[config.mk]
export PLATFORM = ihp-sg13g2
export DESIGN_NAME = hr_bridge_param_flat
export DESIGN_NICKNAME = d
export VERILOG_FILES = /design/src/rtl/hr_bridge_param_if.sv /design/src/rtl/hr_bridge_param.sv /design/src/flat_wrapper.sv
export SDC_FILE = /design/constraint.sdc
export NUM_CORES = 2
export LEC_CHECK = 0
export ABC_AREA = 1
export BUFFER_PORTS_ARGS = -buffer_cell sg13g2_buf_2
export CAP_MARGIN = 20
export CELL_PAD_IN_SITES_DETAIL_PLACEMENT = 1
export CELL_PAD_IN_SITES_GLOBAL_PLACEMENT = 1
export CORE_MARGIN = 22
export CORE_UTILIZATION = 40
export DETAILED_ROUTE_END_ITERATION = 10
export MAX_ROUTING_LAYER = Metal4
export PLACE_DENSITY = 0.81
export SLEW_MARGIN = 20
export SYNTH_ARGS = -nofsm -noshare
export SYNTH_HDL_FRONTEND = slang
export SYNTH_SLANG_ARGS = --single-unit
[constraint.sdc]
create_clock -name clk -period 4.8 [get_ports clk]
set_input_delay 0.24 -clock clk [delete_from_list [all_inputs] [get_ports clk]]
set_output_delay 0.24 -clock clk [all_outputs]
set_load 0.01 [all_outputs]
[src/rtl/hr_bridge_param_if.sv]
// hr_bridge_param_if
//    Bundles the ring slot buses and status outputs of the hierarchical-ring
//    bridge so that the bridge and its environment connect through one port.
//    Signals:
//       loc_i / loc_o     local ring slots in / out, channel c at [c*FLIT_W +: FLIT_W]
//       glb_i / glb_o     global ring slots in / out, same packing
//       l2g_cnt_o         local->global FIFO occupancy, CNT_W bits per channel
//       g2l_cnt_o         global->local FIFO occupancy, CNT_W bits per channel
//       defl_l_o          saturating count of deflected local flits
//       defl_g_o          saturating count of deflected global flits
//    Modports:
//       master            ring side: drives arriving slots, observes the rest
//       slave             bridge side
interface hr_bridge_param_if #(
   parameter int FLIT_W = 144,
   parameter int NUM_CH = 2,
   parameter int DEPTH  = 4
);
   localparam int CNT_W = $clog2(DEPTH) + 1;

   logic [NUM_CH*FLIT_W-1:0] loc_i;
   logic [NUM_CH*FLIT_W-1:0] loc_o;
   logic [NUM_CH*FLIT_W-1:0] glb_i;
   logic [NUM_CH*FLIT_W-1:0] glb_o;
   logic [NUM_CH*CNT_W-1:0]  l2g_cnt_o;
   logic [NUM_CH*CNT_W-1:0]  g2l_cnt_o;
   logic [15:0]              defl_l_o;
   logic [15:0]              defl_g_o;

   modport master (
      output loc_i, glb_i,
      input  loc_o, glb_o, l2g_cnt_o, g2l_cnt_o, defl_l_o, defl_g_o
   );

   modport slave (
      input  loc_i, glb_i,
      output loc_o, glb_o, l2g_cnt_o, g2l_cnt_o, defl_l_o, defl_g_o
   );
endinterface

[src/rtl/hr_bridge_param.sv]
// hr_bridge_param
//    Bridge between one local ring and one global ring with NUM_CH parallel
//    channels per ring. Per channel, flits that must change rings are ejected
//    into a transfer FIFO and later injected into a free slot of the other
//    ring. When the FIFO is full the flit stays on its ring (deflection) and
//    is counted.
//    Ports:
//       clk     rising-edge clock
//       rst     synchronous active-high reset
//       bus     hr_bridge_param_if.slave (ring slots, FIFO counts, deflection counts)
module hr_bridge_param #(
   parameter int FLIT_W    = 144,
   parameter int NUM_CH    = 2,
   parameter int DEPTH     = 4,
   parameter int RID_W     = 4,
   parameter int RID_LSB   = 4,
   parameter int LOCAL_RID = 0
) (
   input logic               clk,
   input logic               rst,
   hr_bridge_param_if.slave  bus
);
   localparam int PTR_W = $clog2(DEPTH);
   localparam int CNT_W = PTR_W + 1;

   typedef logic [FLIT_W-1:0] flit_t;

   flit_t             l2g_mem [NUM_CH][DEPTH];
   flit_t             g2l_mem [NUM_CH][DEPTH];
   logic [PTR_W-1:0]  l2g_wr  [NUM_CH];
   logic [PTR_W-1:0]  l2g_rd  [NUM_CH];
   logic [CNT_W-1:0]  l2g_cnt [NUM_CH];
   logic [PTR_W-1:0]  g2l_wr  [NUM_CH];
   logic [PTR_W-1:0]  g2l_rd  [NUM_CH];
   logic [CNT_W-1:0]  g2l_cnt [NUM_CH];

   logic [NUM_CH*FLIT_W-1:0] loc_q, glb_q, loc_next, glb_next;
   logic [NUM_CH-1:0]        l2g_enq, l2g_deq, g2l_enq, g2l_deq;
   logic [NUM_CH-1:0]        l_defl, g_defl;
   logic [15:0]              defl_l_q, defl_g_q, defl_l_next, defl_g_next;
   logic [16:0]              defl_l_sum, defl_g_sum;

   // Slot decisions for every channel. Full and empty tests look only at the
   // registered counts, so a dequeue never makes room for an enqueue in the
   // same cycle and a freshly enqueued flit cannot bypass to the other ring.
   always_comb begin : slot_logic
      flit_t lf, gf;
      logic  l_cross, l_free, g_cross, g_free;
      lf       = '0;
      gf       = '0;
      l_cross  = 1'b0;
      l_free   = 1'b0;
      g_cross  = 1'b0;
      g_free   = 1'b0;
      loc_next = '0;
      glb_next = '0;
      l2g_enq  = '0;
      l2g_deq  = '0;
      g2l_enq  = '0;
      g2l_deq  = '0;
      l_defl   = '0;
      g_defl   = '0;
      for (int c = 0; c < NUM_CH; c++) begin
         lf = bus.loc_i[c*FLIT_W +: FLIT_W];
         gf = bus.glb_i[c*FLIT_W +: FLIT_W];

         l_cross    = lf[0] && (lf[RID_LSB +: RID_W] != RID_W'(LOCAL_RID));
         l2g_enq[c] = l_cross && (l2g_cnt[c] != CNT_W'(DEPTH));
         l_defl[c]  = l_cross && (l2g_cnt[c] == CNT_W'(DEPTH));
         l_free     = !lf[0] || l2g_enq[c];

         g_cross    = gf[0] && (gf[RID_LSB +: RID_W] == RID_W'(LOCAL_RID));
         g2l_enq[c] = g_cross && (g2l_cnt[c] != CNT_W'(DEPTH));
         g_defl[c]  = g_cross && (g2l_cnt[c] == CNT_W'(DEPTH));
         g_free     = !gf[0] || g2l_enq[c];

         g2l_deq[c] = l_free && (g2l_cnt[c] != '0);
         l2g_deq[c] = g_free && (l2g_cnt[c] != '0);

         if (g2l_deq[c])
            loc_next[c*FLIT_W +: FLIT_W] = g2l_mem[c][g2l_rd[c]];
         else if (!l_free)
            loc_next[c*FLIT_W +: FLIT_W] = lf;

         if (l2g_deq[c])
            glb_next[c*FLIT_W +: FLIT_W] = l2g_mem[c][l2g_rd[c]];
         else if (!g_free)
            glb_next[c*FLIT_W +: FLIT_W] = gf;
      end
   end

   // Several channels may deflect in the same cycle, so the counters add the
   // number of deflections; a 17-bit sum exposes the overflow for saturation.
   always_comb begin
      defl_l_sum = {1'b0, defl_l_q};
      defl_g_sum = {1'b0, defl_g_q};
      for (int c = 0; c < NUM_CH; c++) begin
         defl_l_sum = defl_l_sum + 17'(l_defl[c]);
         defl_g_sum = defl_g_sum + 17'(g_defl[c]);
      end
      defl_l_next = defl_l_sum[16] ? 16'hFFFF : defl_l_sum[15:0];
      defl_g_next = defl_g_sum[16] ? 16'hFFFF : defl_g_sum[15:0];
   end

   // FIFO storage needs no reset: only entries inside the valid pointer
   // window are ever read.
   always_ff @(posedge clk) begin
      for (int c = 0; c < NUM_CH; c++) begin
         if (l2g_enq[c]) l2g_mem[c][l2g_wr[c]] <= bus.loc_i[c*FLIT_W +: FLIT_W];
         if (g2l_enq[c]) g2l_mem[c][g2l_wr[c]] <= bus.glb_i[c*FLIT_W +: FLIT_W];
      end
   end

   // Output slots, FIFO pointers/counts and deflection counters. Pointers
   // wrap naturally because DEPTH is a power of two.
   always_ff @(posedge clk) begin
      if (rst) begin
         loc_q    <= '0;
         glb_q    <= '0;
         defl_l_q <= '0;
         defl_g_q <= '0;
         for (int c = 0; c < NUM_CH; c++) begin
            l2g_wr[c]  <= '0;
            l2g_rd[c]  <= '0;
            l2g_cnt[c] <= '0;
            g2l_wr[c]  <= '0;
            g2l_rd[c]  <= '0;
            g2l_cnt[c] <= '0;
         end
      end else begin
         loc_q    <= loc_next;
         glb_q    <= glb_next;
         defl_l_q <= defl_l_next;
         defl_g_q <= defl_g_next;
         for (int c = 0; c < NUM_CH; c++) begin
            if (l2g_enq[c]) l2g_wr[c] <= l2g_wr[c] + PTR_W'(1);
            if (l2g_deq[c]) l2g_rd[c] <= l2g_rd[c] + PTR_W'(1);
            if (g2l_enq[c]) g2l_wr[c] <= g2l_wr[c] + PTR_W'(1);
            if (g2l_deq[c]) g2l_rd[c] <= g2l_rd[c] + PTR_W'(1);
            l2g_cnt[c] <= l2g_cnt[c] + CNT_W'(l2g_enq[c]) - CNT_W'(l2g_deq[c]);
            g2l_cnt[c] <= g2l_cnt[c] + CNT_W'(g2l_enq[c]) - CNT_W'(g2l_deq[c]);
         end
      end
   end

   // Pack per-channel counts onto the flat status buses.
   always_comb begin
      bus.l2g_cnt_o = '0;
      bus.g2l_cnt_o = '0;
      for (int c = 0; c < NUM_CH; c++) begin
         bus.l2g_cnt_o[c*CNT_W +: CNT_W] = l2g_cnt[c];
         bus.g2l_cnt_o[c*CNT_W +: CNT_W] = g2l_cnt[c];
      end
   end

   assign bus.loc_o    = loc_q;
   assign bus.glb_o    = glb_q;
   assign bus.defl_l_o = defl_l_q;
   assign bus.defl_g_o = defl_g_q;
endmodule

[src/flat_wrapper.sv]
// flat-port wrapper written by rule: the top's interface ports become plain ports
module hr_bridge_param_flat 
#(
   parameter int FLIT_W    = 144,
   parameter int NUM_CH    = 2,
   parameter int DEPTH     = 4,
   parameter int RID_W     = 4,
   parameter int RID_LSB   = 4,
   parameter int LOCAL_RID = 0
)
  (clk, rst, bus_loc_i, bus_glb_i, bus_loc_o, bus_glb_o, bus_l2g_cnt_o, bus_g2l_cnt_o, bus_defl_l_o, bus_defl_g_o);
  hr_bridge_param_if #(.FLIT_W(FLIT_W), .NUM_CH(NUM_CH), .DEPTH(DEPTH)) bus_i ();
  input logic clk;
  input logic rst;
  input wire logic [$bits(bus_i.loc_i)-1:0] bus_loc_i;
  input wire logic [$bits(bus_i.glb_i)-1:0] bus_glb_i;
  output wire logic [$bits(bus_i.loc_o)-1:0] bus_loc_o;
  output wire logic [$bits(bus_i.glb_o)-1:0] bus_glb_o;
  output wire logic [$bits(bus_i.l2g_cnt_o)-1:0] bus_l2g_cnt_o;
  output wire logic [$bits(bus_i.g2l_cnt_o)-1:0] bus_g2l_cnt_o;
  output wire logic [$bits(bus_i.defl_l_o)-1:0] bus_defl_l_o;
  output wire logic [$bits(bus_i.defl_g_o)-1:0] bus_defl_g_o;
  assign bus_i.loc_i = bus_loc_i;
  assign bus_i.glb_i = bus_glb_i;
  assign bus_loc_o = bus_i.loc_o;
  assign bus_glb_o = bus_i.glb_o;
  assign bus_l2g_cnt_o = bus_i.l2g_cnt_o;
  assign bus_g2l_cnt_o = bus_i.g2l_cnt_o;
  assign bus_defl_l_o = bus_i.defl_l_o;
  assign bus_defl_g_o = bus_i.defl_g_o;
  hr_bridge_param #(.FLIT_W(FLIT_W), .NUM_CH(NUM_CH), .DEPTH(DEPTH), .RID_W(RID_W), .RID_LSB(RID_LSB), .LOCAL_RID(LOCAL_RID)) u_core (.clk(clk), .rst(rst), .bus(bus_i));
endmodule
# Yosys cells after proc, flatten, opt, wreduce, memory -nomap -nowiden

Memories as Yosys holds them, arrays and structs flattened.
Cells that the tools add are included.

Add/sub/neg operators: 20
Magnitude comparators: 12
Eq/ne operators: 8
Mux-type cells: 73
Bitwise operators: 20
Reduce and logical (&&, ||, !) cells: 36

Operators with widths:

| cell                                                      | count |
|---|---|
| two-way mux 144 bit                                       | 20 |
| two-way mux 576 bit                                       | 4 |
| binary-select mux 144 bit (select 2 bit)                  | 4 |
| demux 144 bit (select 2 bit)                              | 4 |
| adder 16 x 1 -> 17 bit                                    | 2 |
| adder 17 x 1 -> 17 bit                                    | 2 |
| two-way mux 16 bit                                        | 2 |
| two-way mux 1 bit                                         | 27 |
| greater-or-equal comparator 3 bit (second input constant) | 8 |
| NOT 2 -> 3 bit                                            | 8 |
| logical AND 1 bit                                         | 20 |
| adder 2 x 1 -> 2 bit (second input constant)              | 8 |
| two-way mux 2 bit                                         | 8 |
| adder 3 x 1 -> 3 bit                                      | 4 |
| == test 3 bit (second input constant)                     | 4 |
| < comparator 3 x 1 -> 1 bit (second input constant)       | 4 |
| two-way mux 3 bit                                         | 4 |
| != test 3 bit (second input constant)                     | 4 |
| bitwise OR 1 bit                                          | 12 |
| nonzero test 3 bit                                        | 4 |
| subtractor 3 x 1 -> 3 bit                                 | 4 |
| logical NOT 4 bit                                         | 2 |
| nonzero test 4 bit                                        | 2 |
| logical NOT 1 bit                                         | 4 |
| logical OR 1 bit                                          | 4 |

Flip-flop bits (word level): 608
Memory bits (writable): 2332
Bits of input ports: 578
Output and inout port bits: 620
Logic and storage cells: 181
Memories kept: 8

Memory list:

| name           | depth | width | rd ports | clocked after memory_dff | wr ports | RTL line              | RTL |
|---|---|---|---|---|---|---|---|
| u_core.g2l_mem | 2     | 576   | 2        | 0                        | 2        | hr_bridge_param.sv:29 | `flit_t g2l_mem [NUM_CH][DEPTH];` |
| u_core.l2g_mem | 2     | 576   | 2        | 0                        | 2        | hr_bridge_param.sv:28 | `flit_t l2g_mem [NUM_CH][DEPTH];` |
| u_core.g2l_cnt | 2     | 3     | 2        | 0                        | 2        | hr_bridge_param.sv:35 | `logic [CNT_W-1:0] g2l_cnt [NUM_CH];` |
| u_core.l2g_cnt | 2     | 3     | 2        | 0                        | 2        | hr_bridge_param.sv:32 | `logic [CNT_W-1:0] l2g_cnt [NUM_CH];` |
| u_core.g2l_rd  | 2     | 2     | 2        | 0                        | 2        | hr_bridge_param.sv:34 | `logic [PTR_W-1:0] g2l_rd [NUM_CH];` |
| u_core.g2l_wr  | 2     | 2     | 2        | 0                        | 2        | hr_bridge_param.sv:33 | `logic [PTR_W-1:0] g2l_wr [NUM_CH];` |
| +2 memories    | -     | -     | -        | -                        | -        | -                     |  |

# Longest topological paths before layout

Depth in word-level cells: 9
Depth in mapped cells: 18
Mapped depth without buffers: 16

# Worst setup path after synthesis

Ideal clock, no wire load.

Path kind: register -> register
Start: memory u_core.g2l_cnt[0][4] in the netlist's numbering
End: register u_core.defl_g_q[10] (netlist: u_core.bus.defl_g_o[10])
Arrival time: 1.733 ns
Slack: 2.939 ns
Stages on the path, launching flop included: 18
Cells stage by stage: dfrbpq_1 -> buf_8 -> inv_4 -> nand3b_1 -> nand2b_2 -> nor2_2 -> a21oi_2 -> nor3_2 -> nand4_1 -> buf_2 -> nor3_2 -> nand4_1 -> buf_4 -> nor3_2 -> nand4_1 -> buf_4 -> buf_8 -> a21oi_2

RTL lines:

| item                   | RTL line               | RTL |
|---|---|---|
| start: declaration     | hr_bridge_param.sv:35  |  |
| end signal: assignment | hr_bridge_param.sv:134 | `defl_g_q <= defl_g_next;` |
| end: declaration       | hr_bridge_param.sv:40  | `logic [15:0] defl_l_q, defl_g_q, defl_l_next, defl_g_next;` |

# Worst setup path in the final report

Start: input bus_loc_i[7]
End: register u_core.defl_l_q[0] (netlist: u_core.bus.defl_l_o[0])

Word-level cells in the longest chain between the ends: 6

RTL lines:

| item                   | RTL line               | RTL |
|---|---|---|
| start: declaration     | flat_wrapper.sv:15     | `input wire logic [$bits(bus_i.loc_i)-1:0] bus_loc_i;` |
| nonzero test 4 bit     | hr_bridge_param.sv:67  | `l_cross = lf[0] && (lf[RID_LSB +: RID_W] != RID_W'(LOCAL_RID));` |
| logical AND 1 bit      | hr_bridge_param.sv:67  |  |
| logical AND 1 bit      | hr_bridge_param.sv:69  | `l_defl[c] = l_cross && (l2g_cnt[c] == CNT_W'(DEPTH));` |
| adder 16 x 1 -> 17 bit | hr_bridge_param.sv:98  | `defl_l_sum = defl_l_sum + 17'(l_defl[c]);` |
| adder 17 x 1 -> 17 bit | hr_bridge_param.sv:98  |  |
| two-way mux 16 bit     | hr_bridge_param.sv:101 | `defl_l_next = defl_l_sum[16] ? 16'hFFFF : defl_l_sum[15:0];` |
| end signal: assignment | hr_bridge_param.sv:133 | `defl_l_q <= defl_l_next;` |
| end: declaration       | hr_bridge_param.sv:40  |  |

Every way passes these cells.
A chain may end at the register's enable or synchronous reset.

==> summary.md <==
| Metric | Value |
|---|---|
| Worst Path Arrival | `3.71 ns` |
| Vias in the first global route | `120,704` |
| Worst R2R Path Depth | `12` |
| Postcts setup bufs | `0` |
| Worst Setup Start Kind | `input port` |
| Post-DP HPWL | `508,000 µm` |
| Routed vias | `117,939` |
| Min Tclk post-route | `3.34 ns` |
| I/O pins | `1,198` |
| Worst min path class | `in -> reg` |
| Worst-margin pin slew | `1.18 ns` |
| Status | `complete, but fails checks` |
| DIE AREA | `0.652 mm²` |
| GP Congestion | `0.751` |
| Max cap viols | `0` |
| FILL cells | `38,801` |
| Count of final max-slew check failures | `0` |
| Clock latency at the later pin of the worst-skew pair | `0.52 ns` |
| Critical path cell sequence | `dlygate4sd3_1, buf_2, inv_2, nand3_1, nand2_1, nor2_1, a21oi_2, nor3_2, nand4_1, nor3_2, nand4_1, nor3_2, nand4_1, buf_1, a21oi_1` |
| CP max stage delay | `0.51 ns` |
| Final hold viol count | `0` |
| Critical Path RT | `5.18 ns` |
| IO Port Bufs | `1,197` |
| Pre-CTS WS | `1.33 ns` |
| Area of the core | `0.580 mm²` |
| Rel. slew slack | `0.530` |
| Post-cts gate resize count | `0` |
| Sequential area share after synthesis | `0.618` |
| RSZ-0062 raised after global routing | `no` |
| DRT iter0 DRCs | `8,194` |
| Crit share post-route | `0.695` |
| Most frequent cells in the layout | `o21ai_1, nand2_1, dfrbpq_1, tiehi, buf_1` |
| # DRC | `0` |
| Non-filler cells, final | `19,536` |
| Clock tree buffer depth | `4` |
| Metal3 Wirelength | `295,000 µm` |
| Max-fanout violation count | `4` |
| Vias/cell | `6.04` |
| Synthesis warning total | `1` |
| Worst Path Max Fanout | `8` |
| Well Taps | `0` |
| FF+latch area | `0.144 mm²` |
| Rows | `201` |
| Fraction of layout cells with a size suffix above 1 | `0.0888` |
| CP Class | `in -> reg` |
| Die Y | `808 µm` |
| Final worst setup slack | `1.46 ns` |
| Post-placement cell count | `18,491` |
| Per-cell routed wire length | `35.8 µm` |
| PD cells | `275 mW/mm²` |
| Metal4 WL | `40,000 µm` |
| First-pass DRT Iterations | `5` |
| Largest net degree at the start of global routing | `17` |
| Inserted Clock Buffers | `437` |
| Leak | `17,400 nW` |
| Width of the die | `808 µm` |
| Hold buffer count at cts | `583` |
| CTS tree | `built` |
| Layout Nets | `20,092` |
| Clk root buf | `buf_16` |
| Syn_area_per_cell | `16.7 µm²` |
| Initial Util | `0.402` |
| Area grow syn2layout | `28.0%` |
| CP max-delay cell | `nand4_1` |
| Final setup fails | `0` |
| Final Power | `82.1 mW` |
| H-tree Lvls | `6` |
| Hold Crit Start | `bus_glb_i[0]` |
| Hold path cells | `5` |
| Clock Skew | `0.0266 ns` |
| #FFs+latches synth | `2,940` |
| Worst Hold Endpoint | `u_core.bus.glb_o[53]` |
| Commonest non-fill, non-tap cell in the layout | `o21ai_1` |
| Metal2 WL | `365,000 µm` |
| Number of library cell types mapped by synthesis | `32` |
| Critical path endpoint category | `flip-flop` |
| Gate Count Post-Synth | `13,937` |
| Worst-path clk slew | `0.03 ns` |
| Initial antenna violation count | `15` |
| Failing checks | `fanout limit` |
| CTS sink cnt | `2,940` |
| Post-Syn Area | `0.233 mm²` |
| Fin Setup TNS | `0 ns` |
| Fmax | `300 MHz` |
| Total GRT Usage | `0.181` |
| Antenna-violating nets left | `0` |
| Worst R2R Start | `u_core.l2g_cnt[0][1]` |
| Global-route wire length before repair | `1,010,000 µm` |
| RR Endpoint | `u_core.bus.defl_l_o[0]` |
| R2R setup slack | `1.59 ns` |
| Worst vdd ir | `0.00967 V` |
| Final wirelength | `699,000 µm` |
| WP buf/inv | `4` |
| CP top delay family | `simple AND/OR/NAND/NOR gates` |
| Grt ovf | `0` |
| Multi-input logic area | `0.0751 mm²` |
per-layer routing:
layer	vias up	global-route usage	part of all wire
Metal1	56818	-	-
Metal2	57012	0.330	0.52
Metal3	4109	0.201	0.42
Metal4	0	0.00958	0.057
Metal5	-	-	0
flip-flops by register name, summed over array words and instances (netlist names), 6 cells and up:
name and cells:
u_core.g2l_mem 1152, u_core.l2g_mem 1152, u_core.bus.glb_o 288, u_core.bus.loc_o 288
u_core.bus.defl_g_o 16, u_core.bus.defl_l_o 16, u_core.g2l_cnt 6, u_core.l2g_cnt 6
worst register-to-register path, stage by stage (launching register included):
cell      delay [ns]
dfrbpq_1        0.22
inv_2           0.06
nand3_1         0.11
nor2_1          0.42
a21oi_2         0.25
nor3_2          0.16
nand4_1         0.28
nor3_2          0.21
nand4_1         0.33
nor3_2          0.18
nand4_1         0.51
buf_1           0.28
a21oi_1         0.09
area by class of cell:
cell class,instances,area share
tie,2940,0.0715
sequential,2940,0.482
antenna,6,0.000109
timing repair buffer,3341,0.107
multi-input combinational,8823,0.252
inverter,1031,0.0188
clock buffer,454,0.0689
clock inverter,1,0.0000182
stage by stage:
stage	utilization	hold WS [ns]	instance area (µm²)
2_1_floorplan	-	0.254	255000
3_5_place_dp	0.463	0.269	268000
3_3_place_gp	0.463	0.264	268000
4_1_cts	0.515	0.00295	299000
6_report	0.515	0.238	299000
5_1_grt	0.515	0.0487	299000
Yosys cell counts (all sizes together):
| cell type | instances | area, µm² |
|---|---|---|
| a21oi | 1036 | 9520 |
| a22oi | 538 | 5840 |
| and2 | 4 | 36.3 |
| buf | 1142 | 8450 |
| dfrbpq | 2940 | 144000 |
| inv | 1031 | 5630 |
| mux2 | 37 | 671 |
| nand2 | 3112 | 22600 |
| nand2b | 120 | 1090 |
| nand3 | 133 | 1210 |
| nand3b | 7 | 88.9 |
| nand4 | 6 | 65.3 |
| nor2 | 543 | 3950 |
| nor2b | 22 | 210 |
| nor3 | 35 | 368 |
| o21ai | 3200 | 29000 |
| or2 | 2 | 18.1 |
| tiehi | 1 | 7.26 |
| xnor2 | 20 | 290 |
| xor2 | 8 | 116 |
how the worst max path moves through the flow:
stage / cells past startpoint / startpoint / endpoint / slack, ns
finish: 15 / bus_loc_i[7] / u_core.bus.defl_l_o[0] / 1.46
global route: 12 / u_core.l2g_cnt[0][0] / u_core.bus.defl_l_o[1] / 1.27
CTS: 12 / u_core.l2g_cnt[0][1] / u_core.bus.defl_l_o[0] / 1.59
detailed placement: 14 / bus_loc_i[7] / u_core.bus.defl_l_o[3] / 1.33
global placement: 14 / bus_loc_i[7] / u_core.bus.defl_l_o[0] / 1.43
floorplan: 17 / u_core.g2l_cnt[0][4] / u_core.bus.defl_g_o[10] / 2.94
cells by family (layout without fill, tap and decap cells):
group                     Yosys count  in the layout  share of synthesized area
buffers and inverters            2173           4827                     0.0604
muxes                              37             37                    0.00288
and+or+nand+nor                  3984           3984                      0.127
xor gates and xnor gates           28             28                    0.00174
AOI/OAI and AO/OA                4774           4774                      0.190
other                               1           2946                  0.0000311
DFF                              2940           2940                      0.618
report_power, final:
group | internal [mW] | total, mW | switching, mW
registers | 42.1 | 44.5 | 2.40
logic | 5.22 | 16.1 | 10.9
clock network | 13.7 | 21.5 | 7.80
total | 61.0 | 82.1 | 21.1
(Power assumes the default switching activity.)
